$ cat src/rtl/arduino_comm_pkg.sv
// Shared types and constants for the Arduino coordinate link receiver.
// COORD_CLAMP_EN (see arduino_coord_rx) uses the screen bounds defined here.
package arduino_comm_pkg;

  localparam int DATA_W_DEFAULT = 10;

  localparam int X_MAX = 639;
  localparam int Y_MAX = 479;

  // Strobe edge polarity: rising edge carries X, falling edge carries Y.
  localparam logic POL_X = 1'b0;
  localparam logic POL_Y = 1'b1;

  typedef enum logic [1:0] {
    IDLE,
    SETTLE,
    CAPTURE
  } rx_state_t;

endpackage

$ cat src/rtl/gpio_sync.sv
// WIDTH-bit, STAGES-deep flop chain bringing asynchronous GPIO pins into clk.
module gpio_sync #(
  parameter int WIDTH  = 1,
  parameter int STAGES = 2
) (
  input  logic             clk,
  input  logic             reset,
  input  logic [WIDTH-1:0] d,
  output logic [WIDTH-1:0] q
);

  logic [WIDTH-1:0] chain [STAGES];

  always_ff @(posedge clk) begin
    if (reset) begin
      for (int i = 0; i < STAGES; i++) chain[i] <= '0;
    end else begin
      // NOTE: non-blocking so each stage takes its predecessor's old value.
      chain[0] <= d;
      for (int i = 1; i < STAGES; i++) chain[i] <= chain[i-1];
    end
  end

  assign q = chain[STAGES-1];

endmodule

$ cat src/rtl/arduino_coord_rx.sv
// Arduino X/Y coordinate receiver: sync, settle-validated strobe edges, atomic pair commit.
// Define COORD_CLAMP_EN to clamp committed coordinates to the X_MAX/Y_MAX screen bounds.
module arduino_coord_rx
  import arduino_comm_pkg::*;
#(
  parameter int DATA_W         = DATA_W_DEFAULT,
  parameter int SYNC_STAGES    = 2,
  parameter int SETTLE_CYCLES  = 4,
  parameter int TIMEOUT_CYCLES = 1_000_000,
  parameter int ERR_W          = 8
) (
  input  logic              clk,
  input  logic              reset,
  input  logic [DATA_W-1:0] gpio_data,
  input  logic              gpio_strobe,
  output logic [DATA_W-1:0] x_coord,
  output logic [DATA_W-1:0] y_coord,
  output logic              coord_valid,
  output logic              link_alive,
  output logic [ERR_W-1:0]  err_count
);

  localparam int SC_W   = (SETTLE_CYCLES > 1) ? $clog2(SETTLE_CYCLES) : 1;
  localparam int TMO_W  = (TIMEOUT_CYCLES > 2) ? $clog2(TIMEOUT_CYCLES) : 1;
  localparam int WARM_W = $clog2(SYNC_STAGES + 2);
  localparam logic [SC_W-1:0]   SETTLE_LOAD = SC_W'(SETTLE_CYCLES - 1);
  localparam logic [TMO_W-1:0]  TMO_MAX     = TMO_W'(TIMEOUT_CYCLES - 1);
  localparam logic [WARM_W-1:0] WARM_DONE   = WARM_W'(SYNC_STAGES + 1);

  logic              strobe_s, strobe_d;
  logic [DATA_W-1:0] data_s;

  gpio_sync #(.WIDTH(1), .STAGES(SYNC_STAGES)) u_strobe_sync (
    .clk(clk), .reset(reset), .d(gpio_strobe), .q(strobe_s)
  );

  gpio_sync #(.WIDTH(DATA_W), .STAGES(SYNC_STAGES)) u_data_sync (
    .clk(clk), .reset(reset), .d(gpio_data), .q(data_s)
  );

  // Pin levels present at reset are a baseline, not edges: hold off edge
  // detection until the synchroniser and the edge register have filled.
  logic [WARM_W-1:0] warm_cnt;
  logic              edge_en, rise, fall;

  assign edge_en = (warm_cnt == WARM_DONE);
  assign rise    = edge_en &  strobe_s & ~strobe_d;
  assign fall    = edge_en & ~strobe_s &  strobe_d;

  rx_state_t       state, state_n;
  logic [SC_W-1:0] settle_cnt, settle_cnt_n;
  logic            pol, pol_n;
  logic            glitch;

  always_comb begin
    // NOTE: every output gets a default first so no path infers a latch.
    state_n      = state;
    settle_cnt_n = settle_cnt;
    pol_n        = pol;
    glitch       = 1'b0;
    unique case (state)
      IDLE: begin
        if (rise || fall) begin
          state_n      = SETTLE;
          pol_n        = fall ? POL_Y : POL_X;
          settle_cnt_n = SETTLE_LOAD;
        end
      end
      SETTLE: begin
        if ((pol == POL_X) ? fall : rise) begin
          glitch  = 1'b1;
          state_n = IDLE;
        end else if (settle_cnt == '0) begin
          state_n = CAPTURE;
        end else begin
          settle_cnt_n = settle_cnt - 1'b1;
        end
      end
      CAPTURE: state_n = IDLE;
      default: state_n = IDLE;
    endcase
  end

  logic              have_x;
  logic [DATA_W-1:0] x_hold;
  logic              cap_x, cap_y, commit, orphan;
  logic [DATA_W-1:0] x_commit, y_commit;
  logic [TMO_W-1:0]  tmo_cnt, tmo_cnt_n;

  assign cap_x  = (state == CAPTURE) && (pol == POL_X);
  assign cap_y  = (state == CAPTURE) && (pol == POL_Y);
  assign commit = cap_y &  have_x;
  assign orphan = cap_y & ~have_x;

  always_comb begin
`ifdef COORD_CLAMP_EN
    x_commit = (int'(x_hold) > X_MAX) ? DATA_W'(X_MAX) : x_hold;
    y_commit = (int'(data_s) > Y_MAX) ? DATA_W'(Y_MAX) : data_s;
`else
    x_commit = x_hold;
    y_commit = data_s;
`endif
  end

  always_comb begin
    tmo_cnt_n = tmo_cnt;
    if (commit)                tmo_cnt_n = '0;
    else if (tmo_cnt != TMO_MAX) tmo_cnt_n = tmo_cnt + 1'b1;
  end

  always_ff @(posedge clk) begin
    if (reset) begin
      state       <= IDLE;
      settle_cnt  <= '0;
      pol         <= POL_X;
      strobe_d    <= 1'b0;
      warm_cnt    <= '0;
      have_x      <= 1'b0;
      x_hold      <= '0;
      x_coord     <= '0;
      y_coord     <= '0;
      coord_valid <= 1'b0;
      link_alive  <= 1'b0;
      err_count   <= '0;
      tmo_cnt     <= '0;
    end else begin
      state       <= state_n;
      settle_cnt  <= settle_cnt_n;
      pol         <= pol_n;
      strobe_d    <= strobe_s;
      if (!edge_en) warm_cnt <= warm_cnt + 1'b1;
      coord_valid <= commit;
      tmo_cnt     <= tmo_cnt_n;

      if (cap_x) begin
        x_hold <= data_s;
        have_x <= 1'b1;
      end else if (commit) begin
        have_x <= 1'b0;
      end

      if (commit) begin
        x_coord <= x_commit;
        y_coord <= y_commit;
      end

      if (commit)                   link_alive <= 1'b1;
      else if (tmo_cnt_n == TMO_MAX) link_alive <= 1'b0;

      if ((glitch || orphan) && (err_count != '1)) err_count <= err_count + 1'b1;
    end
  end

endmodule
$ cat config.mk
export PLATFORM = asap7
export DESIGN_NAME = arduino_coord_rx
export DESIGN_NICKNAME = d
export VERILOG_FILES = /design/src/rtl/arduino_comm_pkg.sv /design/src/rtl/gpio_sync.sv /design/src/rtl/arduino_coord_rx.sv
export SDC_FILE = /design/constraint.sdc
export NUM_CORES = 1
export LEC_CHECK = 0
export ABC_AREA = 1
export BUFFER_PORTS_ARGS = -buffer_cell BUFx2_ASAP7_75t_R
export CAP_MARGIN = 25
export CORE_ASPECT_RATIO = 2
export CORE_MARGIN = 1
export CORE_UTILIZATION = 59
export CORNER = TC
export CTS_BUF_LIST = BUFx4_ASAP7_75t_R BUFx8_ASAP7_75t_R
export DETAILED_ROUTE_END_ITERATION = 16
export PLACE_DENSITY = 0.79
export SLEW_MARGIN = 20
export SYNTH_ARGS = -nofsm -noshare
export SYNTH_HDL_FRONTEND = slang
export SYNTH_HIERARCHICAL = 1
export SYNTH_MINIMUM_KEEP_SIZE = 0
export SYNTH_SLANG_ARGS = --single-unit
$ cat constraint.sdc
# times in ps, capacitances in fF
create_clock -name clk -period 570 [get_ports clk]
set_clock_uncertainty 10 [all_clocks]
set_input_delay 85.5 -clock clk [delete_from_list [all_inputs] [get_ports clk]]
set_output_delay 85.5 -clock clk [all_outputs]
set_load 10 [all_outputs]
==> impl_metrics.py, run 1 <==
metrics = {
    "run_status": {
        "status": "completed",
    },
    "sta": {
        "setup_violations": 0,
        "fin_tns_setup_ps": 0,
        "drv_slew": 0,
        "worstMarginPinSlew_ps": 193,
        "period_minus_slack_ps": 361,
        "slew_headroom_pct": 39.7,
        "fin_crit_sh_pct": 63.4,
        "hold_viol_final": 0,
        "fmax_mhz": 2770,
        "rsz0062_at_grt": "false",
    },
    "yosys": {
        "yosys.area.top_type": "DFFHQNx1",
        "synth_xor_area_share_pct": 2.73,
        "synth_top_area_share_pct": 41.1,
        "synth.most_common_cell": "INVx1",
        "yosys.area_share.simple_pct": 31.6,
        "syn_area_um2": 64.6,
        "synthAdderAreaFrac_pct": 0,
        "syn_avg_cell_area_um2": 0.125,
        "synth_compound_area_share_pct": 14.0,
        "yosys_warnings": 34,
        "yosys.cell_types.count": 31,
        "ys_top_cells_by_count": "93 x INVx1, 91 x DFFHQNx1, 86 x NOR2x1",
        "synth-main-ff-cell": "DFFHQNx1",
        "synth_comb_area_leader": "simple AND/OR/NAND/NOR gates",
        "synthCells": 515,
        "syn_nets": 528,
        "ys_seq_area_share_pct": 41.1,
        "async_flop_share_pct": 0,
        "synth-seq-cells": 91,
        "netlist_top_cells_area": "DFFHQNx1 41%, NOR2x1 12%, INVx1 6.3%, NAND2x1 4.6%, AND2x2 4.1%",
    },
    "route": {
        "dr.first_iter.drc_count": 51,
        "routed_wl_um": 1050,
        "vias": 3853,
        "wl_m2_um": 335,
        "m4_length_um": 55,
        "wire_per_inst_um": 1.61,
        "antenna_violating_nets_post_route": 0,
        "dr_wl_m3_um": 626,
        "top_layer_used": "M5",
        "drc_errors": 0,
        "dr.pass1.iters": 4,
        "viasPerCell": 5.90,
    },
    "layout": {
        "layout-drive-gt1-share_pct": 26.6,
        "fin_util_pct": 65.9,
        "fin_nets": 553,
        "layout-area-overhead-vs-synth_pct": 9.26,
        "fillers": 582,
        "antenna_cells": 0,
    },
    "placement": {
        "dp_hpwl_um": 828,
        "port_buffers": 42,
        "globalplace.congestion": 0.621,
    },
    "floorplan": {
        "dieHeight_um": 16.8,
        "die-area_um2": 158,
        "core_um2": 107,
        "die_w_um": 9.40,
        "ios": 43,
        "placementRows": 54,
        "initial_core_util_pct": 60.3,
    },
    "power_and_ir_drop": {
        "ir_drop_v": 0.00150,
        "pwr_density_cell_nw_per_um2": 4440,
        "p_leak_nw": 62.0,
        "fin_total_pwr_uw": 313,
    },
    "clocking": {
        "root_buffer": "BUFx4",
        "clk_pin_slew_ps": 29,
        "cts_tree": "built",
        "cts_htree_levels": 3,
        "cts.hold.buffers_added": 0,
        "insertion_delay_ps": 66,
        "clock_sinks": 91,
        "cts_buffer_depth": 2,
        "cts_resized": 0,
        "postCtsSetupBuffers": 0,
        "numCtsBuffers": 9,
    },
    "min_path": {
        "min-delay-start": "gpio_data[7]",
        "whs_endpoint": "u_data_sync/chain[0][7]",
        "whs_path_depth": 3,
        "hp-class": "in -> reg",
    },
    "worst_setup_path": {
        "critPathKind": "reg -> reg",
        "cpLargestDelayFamily": "buffers and inverters",
        "r2r-end": "err_count[1]",
        "startpoint_type": "flip-flop",
        "worst-r2r-cell-count": 9,
        "rrSetupSlack_ps": 209,
        "cp_max_fo": 14,
        "cp.arrival_ps": 405,
        "end_kind": "flip-flop",
        "slowest_stage": "DFFHQNx1",
        "cp.required_ps": 613,
        "cp.buffers_inverters": 4,
        "path_common_cell": "INVx1",
        "reg2reg_from": "state[1]",
        "slowest_delay_ps": 97,
        "cp_cell_sequence": "INVx1, NOR2x1, INVx1, NOR2x1, INVx1, AOI21x1, INVx1, OA21x2, NOR2x1",
    },
    "global_route": {
        "grt_pass1_vias": 3866,
        "overflow": 0,
        "grtUsageTotal_pct": 8.59,
        "grt_max_degree": 35,
        "grt_first_pass_wirelength_um": 1710,
    },
    "run": {
        "drv_cap": 0,
    },
}
## power by group
| part | internal, mW | switching [mW] | leakage (nW) |
|---|---|---|---|
| clock network | 0.0380 | 0.0688 | 1.90 |
| logic | 0.00539 | 0.00839 | 40.0 |
| registers | 0.190 | 0.00206 | 20.1 |
| total | 0.234 | 0.0793 | 62.0 |
## placed cells by master, fill, tap and decap left out, types with 3 or more instances in the layout
cell type and instances:
BUFx2 42, AND2x2 30, BUFx4 10, NAND2x2 6, NAND3x1 8, AO21x1 7
OAI21x1 15, AOI21x1 15, INVx2 4, NOR2x2 8, INVx1 93, NOR2x1 86
XNOR2x2 3, NAND2x1 34, XOR2x2 8, NOR3x1 5, DFFHQNx1 91, AND3x1 11
OA211x2 10, INVx3 3, AO22x1 20, OA21x2 11, OR4x1 10
## flip-flops by register name, indices dropped and copies added (netlist names), 8 cells and up
signal,flops
err_count,8
tmo_cnt,20
u_data_sync/chain,20
x_commit,10
x_coord,10
y_coord,10
## cell families (layout without fill, tap and decap cells)
kind of cell	Yosys count	after routing
simple gates	207	207
flops	91	91
xor+xnor	11	11
compound gates	78	78
buf+inv	128	158
## tightest hold or removal path: stages
cell and delay, ps:
BUFx2 15, INVx1 7, NOR2x1 8
## how the worst max path moves through the flow
| stage | from | endpoint | depth (start not counted) |
|---|---|---|---|
| global placement | state[1] | link_alive | 10 |
| CTS | state[1] | err_count[1] | 9 |
| detailed placement | state[1] | link_alive | 10 |
| finish | state[1] | err_count[1] | 9 |
| global route | state[1] | err_count[1] | 9 |
| floorplan | err_count[3] | err_count[6] | 10 |
## layout make-up
cell class	instances	area [um^2]	area share, %
Tap cell	108	3.15	4.46
Sequential cell	91	26.5	37.6
Inverter	99	4.52	6.40
Timing Repair Buffer	43	3.15	4.46
Multi-Input combinational cell	296	31.2	44.2
Clock buffer	10	1.02	1.45
Clock inverter	6	1.01	1.43
## metrics by stage
stage                     instance area [um^2]  instances  setup WS, ps  hold slack (ps)
after floorplan                           64.6        515           238             38.2
after global placement                    68.5        637           217             39.1
after detailed placement                  68.5        637           211             39.4
after CTS                                 70.6        653           211             21.1
after global routing                      70.6        653           194             18.0
final                                     70.6        653           209             22.4
## routing by layer
metal  vias up  global-route usage [%]
M7           -                       0
M6           0                       0
M4          43                    2.77
M2        2054                    14.1
M1        1631                       -
M3         125                    21.3
M5           0                    2.85
Note: power is estimated with default switching activity, not from simulation.
==> run 2, diff against run 1 <==
==> constraint.sdc (replaced) <==
# times in ps, capacitances in fF
create_clock -name clk -period 380 [get_ports clk]
set_clock_uncertainty 10 [all_clocks]
set_input_delay 57 -clock clk [delete_from_list [all_inputs] [get_ports clk]]
set_output_delay 57 -clock clk [all_outputs]
set_load 10 [all_outputs]
==> impl_metrics.py, run 2 (synthesized netlist as in run 1, its figures left out) <==
metrics = {
    "run_status": {
        "status": "completed",
    },
    "route": {
        "antenna_violating_nets_post_route": 0,
        "dr.pass1.iters": 4,
        "vias": 3958,
        "routed_wl_um": 1070,
        "dr.first_iter.drc_count": 80,
        "wire_per_inst_um": 1.60,
        "viasPerCell": 5.93,
        "drc_errors": 0,
    },
    "layout": {
        "fillers": 570,
        "layout-drive-gt1-share_pct": 28.6,
        "instances_no_fill": 668,
        "fin_nets": 568,
        "antenna_cells": 0,
        "layout-area-overhead-vs-synth_pct": 11.1,
        "layout_common_cells": "93 x INVx1, 91 x DFFHQNx1, 86 x NOR2x1, 53 x BUFx2, 34 x NAND2x1",
        "final_area_um2": 71.8,
        "largest_registers": "tmo_cnt x20, u_data_sync/chain x20",
        "final_common_cell": "INVx1",
    },
    "clocking": {
        "clock_sinks": 91,
        "numCtsBuffers": 9,
        "clk_pin_slew_ps": 27,
        "root_buffer": "BUFx4",
        "cts_buffer_depth": 2,
        "cts_htree_levels": 3,
        "cts_tree": "built",
        "insertion_delay_ps": 66,
    },
    "worst_setup_path": {
        "startpoint_type": "flip-flop",
        "cp.required_ps": 422,
        "worstSetupStartpoint": "state[0]",
        "reg2reg_from": "state[0]",
        "cp.arrival_ps": 382,
        "worst-r2r-cell-count": 11,
        "cp_max_fo": 12,
        "endpoint": "link_alive",
        "critPathKind": "reg -> reg",
        "rrSetupSlack_ps": 40,
        "r2r-end": "link_alive",
        "end_kind": "flip-flop",
    },
    "sta": {
        "rsz0062_at_grt": "false",
        "fmax_mhz": 2940,
        "setup_violations": 0,
        "period_minus_slack_ps": 340,
        "drv_slew": 0,
        "slew_headroom_pct": 60.5,
        "fin_ws_ps": 40.4,
        "worstMarginPinSlew_ps": 126,
        "hold_viol_final": 0,
        "fin_crit_sh_pct": 89.4,
        "fin_tns_setup_ps": 0,
    },
    "global_route": {
        "grt_pass1_vias": 4031,
        "overflow": 0,
        "grtUsageTotal_pct": 8.85,
        "grt_first_pass_wirelength_um": 1770,
        "grt_max_degree": 33,
    },
    "power_and_ir_drop": {
        "p_clk_share_pct": 33.9,
        "p_leak_nw": 63.7,
        "ir_drop_v": 0.00212,
        "pwr-share-seq_pct": 61.3,
        "power_switching_uw": 119,
        "swShare_pct": 25.3,
        "pwr_density_cell_nw_per_um2": 6560,
        "p_int_uw": 352,
        "pwr-share-comb_pct": 4.9,
    },
    "placement": {
        "placedInstanceArea_um2": 68.9,
        "globalplace.congestion": 0.594,
        "place_inst": 641,
        "port_buffers": 42,
        "pre_cts_slack_ps": 39.0,
        "dp_hpwl_um": 845,
    },
    "floorplan": {
        "initial_core_util_pct": 60.3,
        "dieHeight_um": 16.8,
        "die_w_um": 9.40,
        "core_um2": 107,
        "die-area_um2": 158,
        "placementRows": 54,
        "ios": 43,
    },
    "min_path": {
        "hp-class": "in -> reg",
        "whs_path_depth": 2,
    },
    "run": {
        "drv_cap": 0,
    },
}
[run 2: cell types whose count changed in the layout (fill, tap and decap cells not counted)]
cell and change:
BUFx2 +11, BUFx3 +3, BUFx6f +1
[run 2: worst min-delay path by stage]
stage	slack, ps	start	endpoint
2_1_floorplan	38	u_data_sync/chain[0][0]	u_data_sync/chain[0][10]
3_3_place_gp	39	u_data_sync/chain[0][5]	u_data_sync/chain[0][15]
4_1_cts	5	reset	tmo_cnt[13]
6_report	6	reset	tmo_cnt[13]
5_1_grt	3	reset	tmo_cnt[13]
3_5_place_dp	40	u_data_sync/chain[0][2]	u_data_sync/chain[0][12]
[run 2: power by group through the flow]
stage | clock network [mW] | registers (mW) | logic, mW
final | 0.159 | 0.289 | 0.0230
after global routing | 0.169 | 0.289 | 0.0243
after CTS | 0.161 | 0.289 | 0.0231
after detailed placement | 0 | 0.301 | 0.0212
after global placement | 0 | 0.301 | 0.0209
after floorplan | 0 | 0.301 | 0.0187
[run 2: layer usage]
layer	up-vias	share of wire (%)	routed length, um	track usage, %
M1	1661	-	-	-
M2	2080	32	340	14.5
M3	167	57	613	21.1
M4	50	5.8	62	2.79
M5	0	5.0	53	4.10
M6	0	0	0	0
M7	-	0	0	0
[run 2: cell type report]
type | instances | area (um^2) | area share (%)
clock buffer | 10 | 1.02 | 1.42
tap | 108 | 3.15 | 4.39
multi-input combinational | 296 | 31.2 | 43.4
clock inverter | 6 | 1.01 | 1.40
inverter | 99 | 4.52 | 6.30
sequential | 91 | 26.5 | 37.0
timing repair buffer | 58 | 4.36 | 6.07
[run 2: timing repair]
| item | CTS | global route |
|---|---|---|
| resized for setup | 0 | 0 |
| hold endpoints to repair | 11 | 0 |
| setup buffers | 0 | 0 |
| hold buffers | 11 | 0 |
[run 2: stage by stage]
step | utilization [%] | power, mW | hold WS (ps)
6_report | 67.0 | 0.471 | 6.44
5_1_grt | 67.0 | 0.482 | 3.24
4_1_cts | 67.0 | 0.473 | 4.87
3_5_place_dp | 64.4 | 0.322 | 39.5
3_3_place_gp | 64.4 | 0.322 | 39.0
2_1_floorplan | - | 0.319 | 38.2
[run 2: critical path, stage by stage (launching register included)]
cell	delay, ps
DFFHQNx1	71
INVx3	29
NOR2x2	26
NAND3x2	50
INVx8	24
AOI21x1	20
OAI21x1	18
NAND2x1	15
NOR2x1	14
NAND2x1	16
NOR3x1	16
OAI21x1	14
==> run 3, diff against run 2 <==
--- a/config.mk
+++ b/config.mk
@@ -9,12 +9,13 @@
 export BUFFER_PORTS_ARGS = -buffer_cell BUFx2_ASAP7_75t_R
 export CAP_MARGIN = 25
 export CORE_ASPECT_RATIO = 2
-export CORE_MARGIN = 1
+export CORE_MARGIN = 1.2
 export CORE_UTILIZATION = 59
 export CORNER = TC
 export CTS_BUF_LIST = BUFx4_ASAP7_75t_R BUFx8_ASAP7_75t_R
 export DETAILED_ROUTE_END_ITERATION = 16
 export PLACE_DENSITY = 0.79
+export RECOVER_POWER = 25
 export SLEW_MARGIN = 20
 export SYNTH_ARGS = -nofsm -noshare
 export SYNTH_HDL_FRONTEND = slang
==> impl_metrics.py, run 3 (synthesized netlist as in run 1, its figures left out) <==
metrics = {
    "sta": {
        "fin_ws_ps": 35.0,
        "hold_viol_final": 0,
        "fin_crit_sh_pct": 90.8,
        "drv_slew": 0,
        "period_minus_slack_ps": 345,
        "worstMarginPinSlew_ps": 161,
        "fmax_mhz": 2900,
        "slew_headroom_pct": 49.8,
        "fin_tns_setup_ps": 0,
        "setup_violations": 0,
        "rsz0062_at_grt": "false",
    },
    "layout": {
        "final_common_cell": "INVx1",
        "layout_common_cells": "93 x INVx1, 91 x DFFHQNx1, 86 x NOR2x1, 55 x BUFx2, 34 x NAND2x1",
        "layout-drive-gt1-share_pct": 28.6,
        "largest_registers": "tmo_cnt x20, u_data_sync/chain x20",
        "layout-area-overhead-vs-synth_pct": 11.1,
        "antenna_cells": 0,
        "fillers": 547,
        "fin_nets": 568,
    },
    "clocking": {
        "cts_htree_levels": 3,
        "cts_tree": "built",
        "clk_pin_slew_ps": 28,
        "insertion_delay_ps": 65,
        "numCtsBuffers": 9,
        "cts_buffer_depth": 2,
        "clock_sinks": 91,
        "root_buffer": "BUFx4",
    },
    "power_and_ir_drop": {
        "swShare_pct": 25.0,
        "p_int_uw": 352,
        "power_switching_uw": 117,
        "p_leak_nw": 63.6,
        "pwr-share-comb_pct": 4.9,
        "ir_drop_v": 0.00195,
        "p_clk_share_pct": 33.6,
        "pwr_density_cell_nw_per_um2": 6540,
        "pwr-share-seq_pct": 61.5,
    },
    "route": {
        "dr.first_iter.drc_count": 50,
        "vias": 3878,
        "routed_wl_um": 1060,
        "dr.pass1.iters": 4,
        "viasPerCell": 5.81,
        "drc_errors": 0,
        "antenna_violating_nets_post_route": 0,
        "wire_per_inst_um": 1.59,
    },
    "worst_setup_path": {
        "slowest_stage": "DFFHQNx1",
        "end_kind": "flip-flop",
        "cp.arrival_ps": 386,
        "slowest_delay_ps": 72,
        "cp_max_fo": 12,
        "startpoint_type": "flip-flop",
        "critPathKind": "reg -> reg",
        "cp.required_ps": 421,
        "cp_cell_sequence": "INVx3, NOR2x2, NAND3x2, INVx8, AOI21x1, OAI21x1, NAND2x1, NOR2x1, NAND2x1, NOR3x1, OAI21x1",
    },
    "floorplan": {
        "initial_core_util_pct": 60.3,
        "ios": 43,
        "placementRows": 54,
        "die_w_um": 9.80,
        "dieHeight_um": 17.2,
        "die-area_um2": 168,
        "core_um2": 107,
    },
    "run": {
        "drv_cap": 0,
    },
    "global_route": {
        "overflow": 0,
        "grt_pass1_vias": 3934,
        "grtUsageTotal_pct": 8.04,
        "grt_first_pass_wirelength_um": 1770,
        "grt_max_degree": 33,
    },
    "min_path": {
        "hp-class": "in -> reg",
    },
    "run_status": {
        "status": "completed",
    },
    "placement": {
        "pre_cts_slack_ps": 36.3,
        "dp_hpwl_um": 851,
        "globalplace.congestion": 0.625,
        "port_buffers": 42,
    },
}
run 3: power groups by stage:
stage          sequential [mW]  combinational [mW]  clock (mW)
2_1_floorplan            0.301              0.0187           0
3_5_place_dp             0.301              0.0211           0
4_1_cts                  0.289              0.0231       0.160
3_3_place_gp             0.301              0.0210           0
6_report                 0.289              0.0228       0.158
5_1_grt                  0.289              0.0241       0.167
run 3: path summary, 6_finish.rpt:
kind	from	endpoint	slack (ps)	cells after the start
hold / removal	reset	u_data_sync/chain[0][11]	7	2
hold reg to reg	u_data_sync/chain[0][6]	u_data_sync/chain[0][16]	39	1
setup / recovery	state[0]	link_alive	35	11
setup reg to reg	state[0]	link_alive	35	11
run 3: metal layers:
layer / up-vias / part of all wire [%] / wire length (um) / track usage (%)
M1: 1661 / - / - / -
M2: 2035 / 33 / 345 / 13.7
M3: 138 / 58 / 616 / 19.3
M4: 44 / 5.1 / 54 / 2.12
M5: 0 / 4.1 / 44 / 3.33
M6: 0 / 0 / 0 / 0
M7: - / 0 / 0 / 0
run 3: final cells by class:
class / count / area (um^2) / share of cell area [%]
Multi-Input combinational cell: 296 / 31.2 / 43.5
Clock inverter: 6 / 1.01 / 1.40
Timing Repair Buffer: 58 / 4.33 / 6.04
Sequential cell: 91 / 26.5 / 37.0
Tap cell: 108 / 3.15 / 4.39
Inverter: 99 / 4.52 / 6.30
Clock buffer: 10 / 1.02 / 1.42
run 3: critical path, delay by kind of cell (launching register included):
| family | cells | cell delay, ps |
|---|---|---|
| simple gates | 6 | 138 |
| buf+inv | 2 | 53 |
| flops | 1 | 72 |
| compound gates | 3 | 53 |
run 3: through the flow:
step,hold WS (ps),power [mW],area [um^2],instances,util [%]
floorplan,38.2,0.319,64.6,515,-
global placement,39.0,0.322,68.9,641,64.4
detailed placement,39.6,0.322,68.9,641,64.4
CTS,6.28,0.472,71.8,668,67.0
global route,5.93,0.480,71.7,668,67.0
finish,7.30,0.469,71.7,668,67.0
run 3: repair_timing:
item | 4_1_cts | 5_1_grt
endpoints found under the hold margin | 11 | 0
resized for setup | 0 | 0
hold buffers | 11 | 0
setup buffers | 0 | 0
setup endpoints to repair | 0 | 0
